The PDK used here is ASAP7 with modified .lib files: the timing, capacitance and power values were changed, while the .lef, .gds and wire RC files are unchanged. All results below are for the modified .lib, and differ from what the original PDK gives.

==> src/rtl/keypad_bcd_pkg.sv <==
// Shared constants and FSM state encoding for the keypad BCD encoder.
package keypad_bcd_pkg;

  localparam int unsigned BCD_W    = 4;
  localparam int unsigned NUM_KEYS = 10;

  typedef enum logic [1:0] {
    ST_IDLE = 2'd0,
    ST_DEB  = 2'd1,
    ST_HOLD = 2'd2,
    ST_REL  = 2'd3
  } state_t;

endpackage

==> src/rtl/bcd_prio_enc.sv <==
// Combinational 10->4 priority encoder: the highest set key index wins.
// o_multi flags more than one key line set.
module bcd_prio_enc
  import keypad_bcd_pkg::*;
(
  input  logic [NUM_KEYS-1:0] i_keys,
  output logic [BCD_W-1:0]    o_code,
  output logic                o_multi
);

  logic [NUM_KEYS-1:0] w_keys_m1;

  // Later iterations override earlier ones, so the highest index wins.
  always_comb begin
    o_code = '0;
    for (int i = 0; i < NUM_KEYS; i++) begin
      if (i_keys[i]) o_code = BCD_W'(i);
    end
  end

  // Clearing the lowest set bit leaves something only if two or more bits were set.
  assign w_keys_m1 = i_keys - {{(NUM_KEYS-1){1'b0}}, 1'b1};
  assign o_multi   = (i_keys & w_keys_m1) != '0;

endmodule

==> src/rtl/keypad_bcd_encoder.sv <==
// Decimal keypad to BCD encoder with synchroniser, press/release debounce
// and a multi-digit entry shift register.
// Optional macro KEYPAD_BCD_MULTI_KEY_ERR_EN: adds output err; a multi-key
// press then pulses err instead of being encoded.
module keypad_bcd_encoder
  import keypad_bcd_pkg::*;
#(
  parameter  int unsigned DEB_CYC    = 4,
  parameter  int unsigned NUM_DIGITS = 4,
  localparam int unsigned NDIG_W     = $clog2(NUM_DIGITS + 1),
  localparam int unsigned DIG_W      = BCD_W * NUM_DIGITS
) (
  input  logic                clk,
  input  logic                rst,
  input  logic [NUM_KEYS-1:0] key,
  input  logic                clr,
  output logic [BCD_W-1:0]    bcd,
  output logic                valid,
  output logic [DIG_W-1:0]    digits,
  output logic [NDIG_W-1:0]   ndig,
  output logic                busy
`ifdef KEYPAD_BCD_MULTI_KEY_ERR_EN
  ,
  output logic                err
`endif
);

  localparam int unsigned CNT_W = $clog2(DEB_CYC + 1);
  localparam logic [CNT_W-1:0] CNT_LAST = CNT_W'(DEB_CYC - 1);
  localparam logic [NDIG_W-1:0] NDIG_MAX = NDIG_W'(NUM_DIGITS);

  logic [NUM_KEYS-1:0] r_sync1;
  logic [NUM_KEYS-1:0] r_key_s;
  state_t              r_state;
  logic [NUM_KEYS-1:0] r_cap;
  logic [CNT_W-1:0]    r_cnt;
  logic [BCD_W-1:0]    r_bcd;
  logic                r_valid;
  logic [DIG_W-1:0]    r_digits;
  logic [NDIG_W-1:0]   r_ndig;
`ifdef KEYPAD_BCD_MULTI_KEY_ERR_EN
  logic                r_err;
`endif

  logic [BCD_W-1:0]    w_code;
  logic                w_multi;
  logic                w_deb_done;
  logic                w_accept;

  bcd_prio_enc u_enc (
    .i_keys  (r_cap),
    .o_code  (w_code),
    .o_multi (w_multi)
  );

  // DEB_CYC-th matching sample of the captured pattern.
  assign w_deb_done = (r_state == ST_DEB) && (r_key_s == r_cap) && (r_cnt == CNT_LAST);

`ifdef KEYPAD_BCD_MULTI_KEY_ERR_EN
  assign w_accept = w_deb_done && !w_multi;
`else
  assign w_accept = w_deb_done;
`endif

  // Two-flop synchroniser for the asynchronous key lines.
  always_ff @(posedge clk or posedge rst) begin
    if (rst) begin
      r_sync1 <= '0;
      r_key_s <= '0;
    end else begin
      r_sync1 <= key;
      r_key_s <= r_sync1;
    end
  end

  // Debounce FSM with registered bcd/valid (and err) outputs.
  always_ff @(posedge clk or posedge rst) begin
    if (rst) begin
      r_state <= ST_IDLE;
      r_cap   <= '0;
      r_cnt   <= '0;
      r_bcd   <= '0;
      r_valid <= 1'b0;
`ifdef KEYPAD_BCD_MULTI_KEY_ERR_EN
      r_err   <= 1'b0;
`endif
    end else begin
      r_valid <= 1'b0;
`ifdef KEYPAD_BCD_MULTI_KEY_ERR_EN
      r_err   <= 1'b0;
`endif
      unique case (r_state)
        ST_IDLE: begin
          if (r_key_s != '0) begin
            r_cap   <= r_key_s;
            r_cnt   <= '0;
            r_state <= ST_DEB;
          end
        end
        ST_DEB: begin
          if (r_key_s != r_cap) begin
            r_state <= ST_IDLE;
          end else if (r_cnt == CNT_LAST) begin
            r_state <= ST_HOLD;
`ifdef KEYPAD_BCD_MULTI_KEY_ERR_EN
            if (w_multi) begin
              r_err <= 1'b1;
            end else begin
              r_bcd   <= w_code;
              r_valid <= 1'b1;
            end
`else
            r_bcd   <= w_code;
            r_valid <= 1'b1;
`endif
          end else begin
            r_cnt <= r_cnt + CNT_W'(1);
          end
        end
        ST_HOLD: begin
          if (r_key_s == '0) begin
            r_cnt   <= '0;
            r_state <= ST_REL;
          end
        end
        ST_REL: begin
          // Any key activity before the release is debounced counts as still held.
          if (r_key_s != '0) begin
            r_state <= ST_HOLD;
          end else if (r_cnt == CNT_LAST) begin
            r_state <= ST_IDLE;
          end else begin
            r_cnt <= r_cnt + CNT_W'(1);
          end
        end
        default: r_state <= ST_IDLE;
      endcase
    end
  end

  // Entry register and digit count; clr has priority over a coincident accept.
  always_ff @(posedge clk or posedge rst) begin
    if (rst) begin
      r_digits <= '0;
      r_ndig   <= '0;
    end else if (clr) begin
      r_digits <= '0;
      r_ndig   <= '0;
    end else if (w_accept) begin
      // Left shift drops the oldest digit; also correct for a single-digit register.
      r_digits <= (r_digits << BCD_W) | DIG_W'(w_code);
      if (r_ndig != NDIG_MAX) r_ndig <= r_ndig + NDIG_W'(1);
    end
  end

  assign bcd    = r_bcd;
  assign valid  = r_valid;
  assign digits = r_digits;
  assign ndig   = r_ndig;
  assign busy   = (r_state != ST_IDLE);
`ifdef KEYPAD_BCD_MULTI_KEY_ERR_EN
  assign err    = r_err;
`endif

endmodule
==> config.mk <==
export PLATFORM = asap7
export DESIGN_NAME = keypad_bcd_encoder
export DESIGN_NICKNAME = d
export VERILOG_FILES = /design/src/rtl/keypad_bcd_pkg.sv /design/src/rtl/bcd_prio_enc.sv /design/src/rtl/keypad_bcd_encoder.sv
export SDC_FILE = /design/constraint.sdc
export NUM_CORES = 1
export LEC_CHECK = 0
export BC_NLDM_LIB_FILES = /design/modified/asap7sc7p5t_AO_RVT_FF_nldm_211120.lib /design/modified/asap7sc7p5t_INVBUF_RVT_FF_nldm_220122.lib /design/modified/asap7sc7p5t_OA_RVT_FF_nldm_211120.lib /design/modified/asap7sc7p5t_SIMPLE_RVT_FF_nldm_211120.lib /design/modified/asap7sc7p5t_SEQ_RVT_FF_nldm_220123.lib
export BUFFER_PORTS_ARGS = -buffer_cell BUFx2_ASAP7_75t_R
export CORE_MARGIN = 0.75
export CORE_UTILIZATION = 40
export CORNER = BC
export CTS_BUF_LIST = BUFx8_ASAP7_75t_R
export CTS_CLUSTER_SIZE = 14
export DETAILED_ROUTE_END_ITERATION = 12
export SYNTH_ARGS = -nofsm -noshare
export SYNTH_HDL_FRONTEND = slang
export SYNTH_HIERARCHICAL = 1
export SYNTH_MINIMUM_KEEP_SIZE = 0
export SYNTH_SLANG_ARGS = --single-unit
==> constraint.sdc <==
# times in ps, capacitances in fF
create_clock -name clk -period 455 [get_ports clk]
set_input_delay 45.5 -clock clk [delete_from_list [all_inputs] [get_ports clk]]
set_output_delay 45.5 -clock clk [all_outputs]
set_load 2 [all_outputs]
==> asap7_excerpts/config.mk <==
# From asap7/config.mk (excerpt)
# The design's config.mk overrides what is set with ?=.
export DONT_USE_CELLS          = *x1p*_ASAP7* *xp*_ASAP7*
export DONT_USE_CELLS          += SDF* ICG*
export MIN_ROUTING_LAYER       ?= M2
export MIN_CLK_ROUTING_LAYER   ?= M4
export MAX_ROUTING_LAYER       ?= M7
==> asap7_excerpts/tech.lef <==
# From asap7/lef/asap7_tech_1x_201209.lef (excerpt)
LAYER M1
  TYPE ROUTING ;
  DIRECTION VERTICAL ;
  PITCH 0.036 ;
  WIDTH 0.018 ;
END M1
LAYER M2
  TYPE ROUTING ;
  DIRECTION HORIZONTAL ;
  WIDTH 0.018 ;
  PITCH 0.045 0.036 ;
END M2
LAYER M3
  TYPE ROUTING ;
  DIRECTION VERTICAL ;
  PITCH 0.036 ;
  WIDTH 0.018 ;
END M3
LAYER M4
  TYPE ROUTING ;
  DIRECTION HORIZONTAL ;
  PITCH 0.048 ;
  WIDTH 0.024 ;
END M4
LAYER M5
  TYPE ROUTING ;
  DIRECTION VERTICAL ;
  PITCH 0.048 ;
  WIDTH 0.024 ;
END M5
LAYER M6
  TYPE ROUTING ;
  DIRECTION HORIZONTAL ;
  PITCH 0.064 ;
  WIDTH 0.032 ;
END M6
LAYER M7
  TYPE ROUTING ;
  DIRECTION VERTICAL ;
  PITCH 0.064 ;
  WIDTH 0.032 ;
  TYPE ROUTING ;
  DIRECTION VERTICAL ;
END M7
# From asap7/lef/asap7sc7p5t_28_R_1x_220121a.lef (excerpt)
SITE asap7sc7p5t
  CLASS CORE ;
  SIZE 0.054 BY 0.270 ;
END asap7sc7p5t
==> asap7_excerpts/setRC.tcl <==
# From asap7/setRC.tcl (excerpt)
# kohm/um and fF/um, for estimates until the routed wires are extracted.
set_layer_rc -layer M2 -resistance 4.62311E-02 -capacitance 1.84542E-01
set_layer_rc -layer M3 -resistance 3.63251E-02 -capacitance 1.53955E-01
set_layer_rc -layer M4 -resistance 2.03083E-02 -capacitance 1.89434E-01
set_layer_rc -layer M5 -resistance 1.93005E-02 -capacitance 1.71593E-01
set_layer_rc -layer M6 -resistance 1.18619E-02 -capacitance 1.76146E-01
set_layer_rc -layer M7 -resistance 1.25311E-02 -capacitance 1.47030E-01
set_wire_rc -signal -resistance 3.23151E-02 -capacitance 1.73323E-01
set_wire_rc -clock -resistance 5.13971E-02 -capacitance 1.44549E-01
==> asap7_excerpts/modified/cells.lib <==
/* Modified .lib (not the original ASAP7 values) */
/* Excerpt of the modified library that the flow read. It holds, for a selection of cell families,
   the type with the most instances after synthesis of run 1. It also covers part of the worst setup
   path after synthesis of run 1. Delay tables are given for some arcs of that path, cut to the rows
   and columns near its slews and loads. Where several tables fit an arc's edges, the slowest sets
   its delay; tables that set no delay on this path are left out. The other tables are samples, cut
   to their first index points. Units and nominal conditions, the same in each file, are given once.
   Everything else is left out. */
/* /design/modified/asap7sc7p5t_AO_RVT_FF_nldm_211120.lib (modified) */
library (asap7sc7p5t_AO_RVT_FF_nldm_211120) {
  delay_model : table_lookup;
  capacitive_load_unit (1,ff);
  leakage_power_unit : "1pW";
  time_unit : "1ps";
  voltage_unit : "1V";
  nom_voltage : 0.77;
  lu_table_template (delay_template_7x7_x1) {
    variable_1 : input_net_transition;
    variable_2 : total_output_net_capacitance;
  }
  cell (AO21x1_ASAP7_75t_R) {
    area : 0.08748;
    leakage_power () {
      value : 62.3315;
    }
    pin (Y) {
      direction : output;
      function : "(A1 * A2) + (B)";
      timing () {
        related_pin : "A1";
        timing_sense : positive_unate;
        timing_type : combinational;
        cell_rise (delay_template_7x7_x1) {
          index_1 ("5, 10, 20");
          index_2 ("0.72, 1.44, 2.88");
          values ( \
            "12.9208, 15.3044, 19.5738", \
            "13.8408, 16.2283, 20.492", \
            "15.364, 17.7952, 22.1043" \
          );
        }
      }
    }
    pin (A1) {
      direction : input;
      capacitance : 0.706809;
    }
    pin (A2) {
      direction : input;
      capacitance : 0.722957;
    }
    pin (B) {
      direction : input;
      capacitance : 0.723288;
    }
  }
}
/* /design/modified/asap7sc7p5t_INVBUF_RVT_FF_nldm_220122.lib (modified) */
library (asap7sc7p5t_INVBUF_RVT_FF_nldm_211120) {
  lu_table_template (delay_template_7x7_x1) {
    variable_1 : input_net_transition;
    variable_2 : total_output_net_capacitance;
  }
  power_lut_template (power_template_7x7_x1) {
    variable_1 : input_transition_time;
    variable_2 : total_output_net_capacitance;
  }
  cell (BUFx6f_ASAP7_75t_R) {
    area : 0.1458;
    leakage_power () {
      value : 297.46;
    }
    pin (Y) {
      direction : output;
      function : "A";
      timing () {
        related_pin : "A";
        timing_sense : positive_unate;
        timing_type : combinational;
        cell_rise (delay_template_7x7_x1) {
          index_1 ("20, 40");
          index_2 ("2.88, 5.76, 11.52, 23.04");
          values ( \
            "19.4188, 21.5901, 25.3044, 32.195", \
            "23.8298, 26.0619, 29.8693, 36.7575" \
          );
        }
      }
    }
    pin (A) {
      direction : input;
      capacitance : 1.86642;
    }
  }
  cell (INVx1_ASAP7_75t_R) {
    area : 0.04374;
    leakage_power () {
      value : 38.4871;
    }
    pin (Y) {
      direction : output;
      function : "!A";
      timing () {
        related_pin : "A";
        timing_sense : negative_unate;
        timing_type : combinational;
        cell_rise (delay_template_7x7_x1) {
          index_1 ("5, 10");
          index_2 ("0.72, 1.44, 2.88");
          values ( \
            "5.81731, 8.02926, 12.3606", \
            "7.47277, 9.91282, 14.2247" \
          );
        }
      }
      internal_power () {
        related_pin : "A";
        rise_power (power_template_7x7_x1) {
          index_1 ("5, 10, 20");
          index_2 ("0.72, 1.44, 2.88");
          values ( \
            "0.235732, 0.242782, 0.248567", \
            "0.22697, 0.231213, 0.235507", \
            "0.23003, 0.231688, 0.233072" \
          );
        }
      }
    }
    pin (A) {
      direction : input;
      capacitance : 0.834134;
    }
  }
}
/* /design/modified/asap7sc7p5t_OA_RVT_FF_nldm_211120.lib (modified) */
library (asap7sc7p5t_OA_RVT_FF_nldm_211120) {
  lu_table_template (delay_template_7x7_x1) {
    variable_1 : input_net_transition;
    variable_2 : total_output_net_capacitance;
  }
  power_lut_template (power_template_7x7_x1) {
    variable_1 : input_transition_time;
    variable_2 : total_output_net_capacitance;
  }
  cell (OA21x2_ASAP7_75t_R) {
    area : 0.10206;
    leakage_power () {
      value : 149.175;
    }
    pin (Y) {
      direction : output;
      function : "(A1 * B) + (A2 * B)";
      timing () {
        related_pin : "A2";
        timing_sense : positive_unate;
        timing_type : combinational;
        cell_rise (delay_template_7x7_x1) {
          index_1 ("10, 20");
          index_2 ("1.44, 2.88");
          values ( \
            "11.7807, 13.5834", \
            "13.7163, 15.5144" \
          );
        }
      }
      internal_power () {
        related_pin : "B";
        when : "(!A1 * A2)";
        rise_power (power_template_7x7_x1) {
          index_1 ("5, 10, 20");
          index_2 ("1.44, 2.88, 5.76");
          values ( \
            "0.210045, 0.219765, 0.230597", \
            "0.204337, 0.213413, 0.22482", \
            "0.199737, 0.206231, 0.210231" \
          );
        }
      }
    }
    pin (A1) {
      direction : input;
      capacitance : 0.754396;
    }
    pin (A2) {
      direction : input;
      capacitance : 0.791158;
    }
    pin (B) {
      direction : input;
      capacitance : 0.776312;
    }
  }
}
/* /design/modified/asap7sc7p5t_SIMPLE_RVT_FF_nldm_211120.lib (modified) */
library (asap7sc7p5t_SIMPLE_RVT_FF_nldm_250407) {
  lu_table_template (delay_template_7x7) {
    variable_1 : input_net_transition;
    variable_2 : total_output_net_capacitance;
  }
  cell (AND3x1_ASAP7_75t_R) {
    area : 0.08748;
    cell_leakage_power : 58.0341;
    leakage_power () {
      value : 58.0341;
    }
    pin (Y) {
      direction : output;
      function : "(A * B * C)";
    }
    pin (A) {
      direction : input;
      capacitance : 0.927717;
    }
    pin (B) {
      direction : input;
      capacitance : 0.869675;
    }
    pin (C) {
      direction : input;
      capacitance : 0.916492;
    }
  }
  cell (AND5x1_ASAP7_75t_R) {
    area : 0.11664;
    pin (Y) {
      direction : output;
      function : "(A * B * C * D * E)";
      timing () {
        related_pin : "D";
        timing_sense : positive_unate;
        timing_type : combinational;
        cell_rise (delay_template_7x7) {
          index_1 ("5, 10, 20");
          index_2 ("5.76, 11.52");
          values ( \
            "45.9228, 62.9545", \
            "46.7405, 63.7889", \
            "48.1572, 65.1839" \
          );
        }
      }
    }
    pin (A) {
      direction : input;
      capacitance : 0.803409;
    }
    pin (B) {
      direction : input;
      capacitance : 0.739875;
    }
    pin (C) {
      direction : input;
      capacitance : 0.737869;
    }
    pin (D) {
      direction : input;
      capacitance : 0.737412;
    }
    pin (E) {
      direction : input;
      capacitance : 0.795775;
    }
  }
  cell (MAJx2_ASAP7_75t_R) {
    area : 0.13122;
    cell_leakage_power : 124.44;
    leakage_power () {
      value : 124.44;
    }
    pin (Y) {
      direction : output;
      function : "(A * B) + (A * C) + (B * C)";
      timing () {
        related_pin : "A";
        timing_sense : positive_unate;
        timing_type : combinational;
        cell_rise (delay_template_7x7) {
          index_1 ("5, 10, 20");
          index_2 ("1.44, 2.88, 5.76");
          values ( \
            "17.7505, 20.4968, 25.1948", \
            "19.2933, 22.0353, 26.7219", \
            "22.345, 25.0789, 29.7545" \
          );
        }
      }
    }
    pin (A) {
      direction : input;
      capacitance : 0.712896;
    }
    pin (B) {
      direction : input;
      capacitance : 1.35076;
    }
    pin (C) {
      direction : input;
      capacitance : 1.16322;
    }
  }
  cell (NAND2x1_ASAP7_75t_R) {
    area : 0.08748;
    cell_leakage_power : 62.7996;
    leakage_power () {
      value : 62.7996;
    }
    pin (Y) {
      direction : output;
      function : "(!A) + (!B)";
      timing () {
        related_pin : "A";
        timing_sense : negative_unate;
        timing_type : combinational;
        cell_rise (delay_template_7x7) {
          index_1 ("5, 10, 20");
          index_2 ("0.72, 1.44");
          values ( \
            "5.50601, 6.92761", \
            "6.66973, 8.09982", \
            "8.72895, 10.4305" \
          );
        }
      }
    }
    pin (A) {
      direction : input;
      capacitance : 1.54294;
    }
    pin (B) {
      direction : input;
      capacitance : 1.54519;
    }
  }
  cell (NOR2x1_ASAP7_75t_R) {
    area : 0.08748;
    cell_leakage_power : 43.5793;
    leakage_power () {
      value : 43.5793;
    }
    pin (Y) {
      direction : output;
      function : "(!A * !B)";
    }
    pin (A) {
      direction : input;
      capacitance : 1.05676;
    }
    pin (B) {
      direction : input;
      capacitance : 1.07106;
    }
  }
  cell (NOR3x2_ASAP7_75t_R) {
    area : 0.2916;
    pin (Y) {
      direction : output;
      function : "(!A * !B * !C)";
      timing () {
        related_pin : "B";
        timing_sense : negative_unate;
        timing_type : combinational;
        cell_rise (delay_template_7x7) {
          index_1 ("10, 20");
          index_2 ("2.88, 5.76, 11.52");
          values ( \
            "13.4225, 17.867, 26.6006", \
            "15.6876, 20.5728, 29.3688" \
          );
        }
      }
    }
    pin (A) {
      direction : input;
      capacitance : 2.81346;
    }
    pin (B) {
      direction : input;
      capacitance : 2.75038;
    }
    pin (C) {
      direction : input;
      capacitance : 2.55292;
    }
  }
  cell (OR2x2_ASAP7_75t_R) {
    area : 0.08748;
    cell_leakage_power : 81.1672;
    leakage_power () {
      value : 81.1672;
    }
    pin (Y) {
      direction : output;
      function : "(A) + (B)";
    }
    pin (A) {
      direction : input;
      capacitance : 0.648754;
    }
    pin (B) {
      direction : input;
      capacitance : 0.646407;
    }
  }
  cell (OR4x2_ASAP7_75t_R) {
    area : 0.11664;
    pin (Y) {
      direction : output;
      function : "(A) + (B) + (C) + (D)";
      timing () {
        related_pin : "D";
        timing_sense : positive_unate;
        timing_type : combinational;
        cell_fall (delay_template_7x7) {
          index_1 ("5, 10");
          index_2 ("2.88, 5.76");
          values ( \
            "31.3947, 36.1148", \
            "32.1203, 36.8365" \
          );
        }
      }
    }
    pin (A) {
      direction : input;
      capacitance : 0.742357;
    }
    pin (B) {
      direction : input;
      capacitance : 0.693786;
    }
    pin (C) {
      direction : input;
      capacitance : 0.691202;
    }
    pin (D) {
      direction : input;
      capacitance : 0.711578;
    }
  }
  cell (TIEHIx1_ASAP7_75t_R) {
    area : 0.04374;
    cell_leakage_power : 0.838901;
    leakage_power () {
      value : 0.838901;
    }
    pin (H) {
      direction : output;
      function : "1";
    }
  }
  cell (XOR2x2_ASAP7_75t_R) {
    area : 0.16038;
    cell_leakage_power : 168.76;
    leakage_power () {
      value : 168.76;
    }
    pin (Y) {
      direction : output;
      function : "(A * !B) + (!A * B)";
      timing () {
        related_pin : "A";
        timing_sense : positive_unate;
        timing_type : combinational;
        when : "!B";
        cell_fall (delay_template_7x7) {
          index_1 ("20, 40");
          index_2 ("1.44, 2.88");
          values ( \
            "26.2872, 29.1564", \
            "32.3242, 35.2819" \
          );
        }
      }
    }
    pin (A) {
      direction : input;
      capacitance : 1.46386;
    }
    pin (B) {
      direction : input;
      capacitance : 1.59016;
    }
  }
}
/* /design/modified/asap7sc7p5t_SEQ_RVT_FF_nldm_220123.lib (modified) */
library (asap7sc7p5t_SEQ_RVT_FF_nldm_220123) {
  lu_table_template (delay_template_7x7) {
    variable_1 : input_net_transition;
    variable_2 : total_output_net_capacitance;
  }
  power_lut_template (passive_power_template_7x1) {
    variable_1 : input_transition_time;
  }
  cell (DFFASRHQNx1_ASAP7_75t_R) {
    area : 0.37908;
    leakage_power () {
      value : 181.137;
    }
    pin (QN) {
      direction : output;
      function : "IQN";
      timing () {
        related_pin : "CLK";
        timing_sense : non_unate;
        timing_type : rising_edge;
        cell_fall (delay_template_7x7) {
          index_1 ("5, 10");
          index_2 ("2.88, 5.76, 11.52");
          values ( \
            "57.5106, 69.3596, 88.4686", \
            "59.4022, 71.2476, 90.3559" \
          );
        }
      }
    }
    pin (CLK) {
      direction : input;
      capacitance : 0.518247;
      internal_power () {
        when : "(!D * !RESETN * !SETN * !QN)";
        rise_power (passive_power_template_7x1) {
          index_1 ("5, 10, 20");
          values ( \
            "0.47499, 0.468117, 0.46146" \
          );
        }
      }
    }
    pin (D) {
      direction : input;
      capacitance : 0.642132;
    }
    pin (RESETN) {
      direction : input;
      capacitance : 0.826996;
    }
    pin (SETN) {
      direction : input;
      capacitance : 1.19939;
    }
    ff (IQN,IQNN) {
      clear : "!SETN";
      clocked_on : "CLK";
      next_state : "!D";
      preset : "!RESETN";
    }
  }
}
# results with the modified .lib
* Yosys cells after proc, flatten, opt, wreduce, memory -nomap -nowiden
Cells that the tools add are included.
** Word-level totals
- Bits of input ports :: 13
- Register bits :: 59
- Output and inout bits :: 25
- Logic and storage cells :: 69
** Cells by class
- Equal/unequal tests :: 13
- Muxes and demuxes :: 30
- Reductions and logical operators :: 13
- Bitwise logic cells :: 2
- Add/sub/neg operators :: 2
** Operators with widths (number)
- two-way mux 3 bit :: 12
- two-way mux 16 bit :: 2
- two-way mux 2 bit :: 8
- bitwise OR 16 x 4 -> 16 bit :: 1
- one-hot mux 3 bit (4 select lines) :: 1
- == test 10 bit :: 1
- logical NOT 10 bit :: 1
- inequality test 10 bit :: 1
- nonzero test 10 bit :: 1
- two-way mux 4 bit :: 2
- inequality test 2 bit (second input constant) :: 4
- one-hot mux 2 bit (4 select lines) :: 1
- AND reduction 4 bit :: 2
- adder 3 x 1 -> 3 bit (second input constant) :: 2
- inequality test 3 bit (second input constant) :: 2
- nonzero test 2 bit :: 3
- == test 2 bit (second input constant) :: 2
- two-way mux 1 bit :: 4
- AND reduction 2 bit :: 2
- == test 3 x 2 -> 1 bit (second input constant) :: 1
- inequality test 3 x 1 -> 1 bit (second input constant) :: 1
- AND reduction 3 bit :: 1
- == test 2 x 1 -> 1 bit (second input constant) :: 1
- logical AND 1 bit :: 2
- other kinds (2) :: 2

* Depth between registers and ports, before layout
Gate-level depths: netlist of run 1.
- Depth after elaboration :: 12
- Gate-level depth with buffers :: 8
- Depth with buffers taken out :: 8

* Cells and area by module
Netlist of run 1, hierarchy kept.
** Modules (own cells, without submodules)
- keypad_bcd_encoder :: area an instance 38.491 um^2, cells an instance 232, sequential area each 22.366 um^2, instances 1
- bcd_prio_enc :: area an instance 2.537 um^2, cells an instance 27, sequential area each 0.000 um^2, instances 1

* Worst setup path before layout of run 1
No wires, ideal clock.
- Kind :: reg-to-reg
- Start :: reg r_key_s[9]
- End :: reg r_ndig[2], in the netlist ndig[2]
- Cell stages (with the launch flop) :: 7
- Arrival :: 209.8 ps
- Period minus slack after synthesis :: 227.6 ps
- Setup time :: 17.8 ps
- Required time :: 437.2 ps
- Path buffers :: 1
- Slack :: 227.4 ps
- Cells stage by stage :: DFFASRHQNx1 > XOR2x2 > OR4x2 > NOR3x2 > BUFx6f > AND5x1 > OA21x2
** On the way
- Longest elaborated chain between the ends :: 5
** Ends and longest elaborated chain
- start, declared :: line keypad_bcd_encoder.sv:33 : logic [NUM_KEYS-1:0] r_key_s;
- start signal, assigned :: line keypad_bcd_encoder.sv:72 : r_key_s <= r_sync1;
- == test 10 bit :: line keypad_bcd_encoder.sv:57 : assign w_deb_done = (r_state == ST_DEB) && (r_key_s == r_cap) && (r_cnt == CNT_LAST);
- logical AND 1 bit (2 in a row) :: line keypad_bcd_encoder.sv:57
- nonzero test 2 bit (no line)
- AND reduction 2 bit (no line)
- end signal, assigned :: line keypad_bcd_encoder.sv:152 : if (r_ndig != NDIG_MAX) r_ndig <= r_ndig + NDIG_W'(1);
- end, declared :: line keypad_bcd_encoder.sv:40 : logic [NDIG_W-1:0] r_ndig;
No other way between the ends.
A chain may end at the register's enable or synchronous reset.

* Final worst setup path of run 1
- Start :: reg r_key_s[4]
- End :: reg r_digits[0], in the netlist digits[0]
** On the way
- Longest elaborated chain between the ends :: 4
** Ends and longest elaborated chain
- == test 10 bit :: line keypad_bcd_encoder.sv:57
- logical AND 1 bit (2 in a row) :: line keypad_bcd_encoder.sv:57
- nonzero test 2 bit (no line)
- end signal, assigned :: line keypad_bcd_encoder.sv:151 : r_digits <= (r_digits << BCD_W) | DIG_W'(w_code);
- end, declared :: line keypad_bcd_encoder.sv:39 : logic [DIG_W-1:0] r_digits;
No other way between the ends.

* Cells and area after synthesis of run 1, for the excerpt's cell types
** Instances and area
- INVx1 :: number 60, area 2.624 um^2
- DFFASRHQNx1 :: number 59, area 22.366 um^2
- AO21x1 :: number 17, area 1.487 um^2
- OA21x2 :: number 15, area 1.531 um^2
- NAND2x1 :: number 14, area 1.225 um^2
- XOR2x2 :: number 8, area 1.283 um^2
- OR2x2 :: number 6, area 0.525 um^2
- BUFx6f :: number 5, area 0.729 um^2
- AND3x1 :: number 5, area 0.437 um^2
- NOR2x1 :: number 3, area 0.262 um^2
- MAJx2 :: number 2, area 0.262 um^2
- OR4x2 :: number 2, area 0.233 um^2
- NOR3x2 :: number 1, area 0.292 um^2
- AND5x1 :: number 1, area 0.117 um^2
- TIEHIx1 :: number 1, area 0.044 um^2
- types not in the excerpt (24) :: number 60, area 7.611 um^2
- total :: number 259, area 41.028 um^2

* Worst setup path after synthesis of run 1, arc by arc
No wires, ideal clock.
** Launch
- Kind :: reg-to-reg
- Clock arrival at the launching flip-flop :: 0.0 ps
** Arc by arc
- DFFASRHQNx1 :: arc CLK->QN, edges rise->fall, input slew 0.0 ps, output load 3.83 fF, cell delay 59.5 ps
- XOR2x2 :: arc A->Y, edges fall->fall, input slew 38.6 ps, output load 0.71 fF, cell delay 30.4 ps
- OR4x2 :: arc D->Y, edges fall->fall, input slew 8.5 ps, output load 4.14 fF, cell delay 34.0 ps
- NOR3x2 :: arc B->Y, edges fall->rise, input slew 17.3 ps, output load 4.22 fF, cell delay 17.3 ps
- BUFx6f :: arc A->Y, edges rise->rise, input slew 23.3 ps, output load 8.53 fF, cell delay 24.1 ps
- AND5x1 :: arc D->Y, edges rise->rise, input slew 15.6 ps, output load 0.79 fF, cell delay 32.8 ps
- OA21x2 :: arc A2->Y, edges rise->rise, input slew 14.2 ps, output load 0.64 fF, cell delay 11.6 ps
** At the end point
- Arrival :: 209.8 ps
- Required time :: 437.2 ps
- Slack :: 227.4 ps

# results with the modified .lib
==> results of run 1 <==
## stage by stage
step / cells / util / power (mW) / worst slack [ps] / hold WS (ps)
after floorplan: 308 / - / 0.2840 / 227.4 / 33.23
after global placement: 408 / 0.4769 / 0.2890 / 193.1 / 39.10
after detailed placement: 408 / 0.4769 / 0.2892 / 191.3 / 39.24
after CTS: 433 / 0.5045 / 0.5179 / 182.5 / 3.939
after global routing: 433 / 0.5045 / 0.5282 / 170.3 / 3.155
final: 433 / 0.5045 / 0.5155 / 182.1 / 4.841
## power groups by stage
stage	combinational (mW)	clock [mW]	sequential, mW
after detailed placement	0.0674	0	0.222
final	0.0700	0.228	0.217
after global placement	0.0671	0	0.222
after global routing	0.0738	0.237	0.218
after CTS	0.0702	0.230	0.217
after floorplan	0.0627	0	0.221
## critical path, cell delays in order, from the launching register on
cell and delay [ps]:
DFFASRHQNx1 66, XOR2x2 35, OR4x2 16, NOR3x2 39
NAND2x1 64, AOI211x1 33
## final timing paths
kind,start,to,cells after the start
hold / removal,key[3],r_sync1[3],2
setup reg to reg,r_key_s[4],digits[0],5
hold reg to reg,r_sync1[4],r_key_s[4],1
max in group asynchronous,rst,r_key_s[0],2
min in group asynchronous,rst,valid,2
setup / recovery,r_key_s[4],digits[0],5
## what timing repair did
| action | CTS | global route |
|---|---|---|
| hold buffers | 10 | 0 |
| endpoints found under the hold margin | 10 | 0 |
| resized for setup | 0 | 0 |
## registers in the layout, summed over array words and instances (netlist names)
register / count
bcd: 4
digits: 16
ndig: 3
r_cap: 10
r_cnt: 3
r_key_s: 10
r_state: 2
r_sync1: 10
valid: 1
## routing by layer
layer,track usage,routed length (um)
M4,0.02183,41
M2,0.1281,239
M6,0,0
M3,0.1187,308
M7,0,0
M5,0.02419,18
## final cells by class
type | instances | share of cell area
tie cells | 59 | 0.05268
clock buffers | 9 | 0.03214
well taps | 72 | 0.04286
inverters | 60 | 0.05387
flip-flops and latches | 59 | 0.4565
multi-input cells | 121 | 0.2842
repair buffers | 47 | 0.06994
clock inverters | 6 | 0.007738
==> results.cfg, run 1 <==
[flow_run]
cap_violations = 0

[cells_and_area]
antennaDiodeCount = 0
multi_input_area_um2 = 13.92
mostFrequentLayoutCells = 60 x INVx1, 59 x DFFASRHQNx1, 59 x TIEHIx1
ff_latch_area_um2 = 22.37
nFillCells = 515
area_delta_synth_final_pct = 22.45
stdcell_area_um2 = 48.99
layout-drive-gt1-share = 0.3352
layout_commonest_cell = INVx1
layout.nets = 370

[global_routing]
gr-usage-all-layers = 0.05942
gr-total-overflow = 0
first_global_vias = 2331
grt_pass1_wl_mm = 1.031
grt_max_degree = 60

[timing]
fin_crit_sh = 0.5998
relSlewSlack = 0.3344
clock-skew-final_ps = 2.865
drv_slew = 0
hold_viol = 0
fmax_mhz = 3664
rsz0062_at_grt = no
finalSetupViolCount = 0
period_minus_slack_ps = 272.9
max_slew.worst_pin.slew_ps = 213.0
fin_tns_setup_ps = 0

[power_and_ir_drop]
p_sw_uw = 129.7
combPwrFrac = 0.136
power.share.clock = 0.443
power.internal_uw = 385.8
p_leak_nw = 22.80
peakVddDrop_mv = 2.904
sw_frac_of_total = 0.2516
pwr-share-seq = 0.421
power_per_cell_area_nw_per_um2 = 10520

[die]
die_h_um = 11.50
ios = 38
core_area_um2 = 97.10
start_util = 0.4120
die_w_um = 11.50
dieArea_um2 = 132.3
rows = 36

[clock_network]
cts_tree = built
clkSinkCount = 59
cts_buffers = 9
cts.root.buffer_cell = BUFx8
clk_pin_slew_ps = 14
htreeDepth = 3
postCtsSetupRepairBufs = 0
clk_latency_ps = 55
clockBufferDepth = 2

[synthesis]
yosysWarnings = 33
synth_area_um2 = 40.01
syn_avg_cell_area_um2 = 0.1600
netlist_instances = 250

[critical_path]
rrSetupSlack_ps = 182
crit_arrival_ps = 314
cp-end-kind = flop
worstPathRequired_ps = 496
critPathKind = flop to flop
startpoint_type = flop
cp_max_fo = 23

[placement]
place.gp.congestion = 0.5341
portBuffers = 37
dp_hpwl_um = 431.3
place_area_um2 = 46.31

[detailed_routing]
drc_errors = 0
drt_iter0_drc = 32
drtPass1Iterations = 3
vias = 2441
viasPerCell = 5.637
wl_um = 608
avgRoutedWirePerCell_um = 1.404
ant_nets = 0

[worst_hold_path]
worstHoldPathType = input pin to flop

[status]
status = finished, final reports clean
Power figures use the tool's default switching activity.
==> run 2, diff against run 1 <==
Clock period 455 ps to 250 ps, I/O delays scaled along.
# results with the modified .lib
==> results.cfg, run 2 (synthesized netlist as in run 1, its figures left out) <==
[detailed_routing]
ant_nets = 0
vias = 2550
viasPerCell = 5.508
wl_um = 638
drc_errors = 0
avgRoutedWirePerCell_um = 1.378
drt_iter0_drc = 55
drtPass1Iterations = 3

[power_and_ir_drop]
power_per_cell_area_nw_per_um2 = 18510
p_leak_nw = 25.50
peakVddDrop_mv = 5.210

[timing]
hold_viol = 0
max_slew.worst_pin.slew_ps = 114.9
fmax_mhz = 4208
fin_tns_setup_ps = 0
clock-skew-final_ps = 3.142
rsz0062_at_grt = no
drv_slew = 0
fin_crit_sh = 0.9506
finalSetupViolCount = 0
period_minus_slack_ps = 237.7
relSlewSlack = 0.6408

[clock_network]
cts_resized = 0
clockBufferDepth = 2
clkSinkCount = 59
cts.root.buffer_cell = BUFx8
htreeDepth = 3
clk_latency_ps = 55
cts_tree = built
cts_buffers = 9
clk_pin_slew_ps = 15

[critical_path]
critPathSlowestCell = DFFASRHQNx1
startpoint_type = flop
cp_slowest_stage_delay_ps = 66
crit_chain = XOR2x2, OR4x2, NOR3x2, BUFx6f, AO21x1, OA211x2
cp-end-kind = flop
worstPathRequired_ps = 288
critPathKind = flop to flop
cp_max_fo = 12
crit_arrival_ps = 275

[die]
die_w_um = 11.50
die_h_um = 11.50
rows = 36
ios = 38
core_area_um2 = 97.10
dieArea_um2 = 132.3
start_util = 0.4120

[cells_and_area]
layout.nets = 400
area_delta_synth_final_pct = 28.86
stdcell_area_um2 = 51.55
largest_register_ffs = 16
fin_util = 0.5309
antennaDiodeCount = 0
layout_commonest_cell = BUFx2
multi_input_area_um2 = 13.92
nFillCells = 502
mostFrequentLayoutCells = 66 x BUFx2, 61 x INVx1, 59 x DFFASRHQNx1, 59 x TIEHIx1, 17 x AO21x1
ff_latch_area_um2 = 22.37
layout-drive-gt1-share = 0.3836

[placement]
place.gp.congestion = 0.5298
place_area_um2 = 47.50
portBuffers = 37
dp_hpwl_um = 463.3

[global_routing]
gr-usage-all-layers = 0.06430
grt_pass1_wl_mm = 1.122
first_global_vias = 2528
gr-total-overflow = 0
grt_max_degree = 32

[worst_hold_path]
worstHoldPathType = input pin to flop

[flow_run]
cap_violations = 0

[status]
status = finished, final reports clean
==> run 2: repair_timing <==
item / in CTS / in global routing
hold buffers: 27 / 2
setup buffers: 0 / 0
hold endpoints to repair: 44 / 2
==> run 2: report_power, final <==
| part | total, mW | internal [mW] | switching (mW) |
|---|---|---|---|
| sequential | 0.392 | 0.374 | 0.0178 |
| clock | 0.412 | 0.264 | 0.148 |
| combinational | 0.150 | 0.0778 | 0.0720 |
==> run 2: final timing paths <==
path / startpoint / depth (start not counted) / slack [ps] / endpoint
worst max-delay path: r_key_s[7] / 6 / 12 / digits[5]
worst min-delay path: key[4] / 3 / 0.5 / r_sync1[4]
worst max register to register: r_key_s[7] / 6 / 12 / digits[5]
worst min register to register: r_sync1[0] / 1 / 39 / r_key_s[0]
max in group asynchronous: rst / 4 / 161 / r_cnt[0]
min in group asynchronous: rst / 3 / 10 / bcd[1]
==> run 2: through the flow <==
| step | power [mW] | cells | setup slack (ps) | hold slack (ps) |
|---|---|---|---|---|
| 2_1_floorplan | 0.5168 | 308 | 22.40 | 12.73 |
| 3_3_place_gp | 0.5352 | 419 | 17.77 | 26.94 |
| 3_5_place_dp | 0.5362 | 419 | 16.57 | 27.00 |
| 4_1_cts | 0.9586 | 461 | 13.16 | 0.02268 |
| 5_1_grt | 0.9797 | 463 | 7.204 | 0.4055 |
| 6_report | 0.9543 | 463 | 12.34 | 0.5390 |
==> run 2: critical path, delay by kind of cell, from the launching register on <==
kind / cells / cell delay (ps)
compound gates: 2 / 29
simple gates: 2 / 63
xor+xnor: 1 / 31
buf+inv: 1 / 30
flops: 1 / 66
==> run 2: area by class of cell <==
cell class | count | area share
timing repair buffer | 77 | 0.1165
tie | 59 | 0.05006
tap | 72 | 0.04072
inverter | 60 | 0.05119
clock inverter | 6 | 0.007070
sequential | 59 | 0.4338
clock buffer | 9 | 0.03054
multi-input combinational | 121 | 0.2701
==> run 2: per-layer routing <==
layer  global-route usage  vias to the layer above  wire length (um)
M5                0.02016                        0                18
M3                 0.1358                       85               344
M4                0.02422                       23                41
M1                      -                     1017                 -
M2                 0.1347                     1425               235
M6                      0                        0                 0
M7                      0                        -                 0
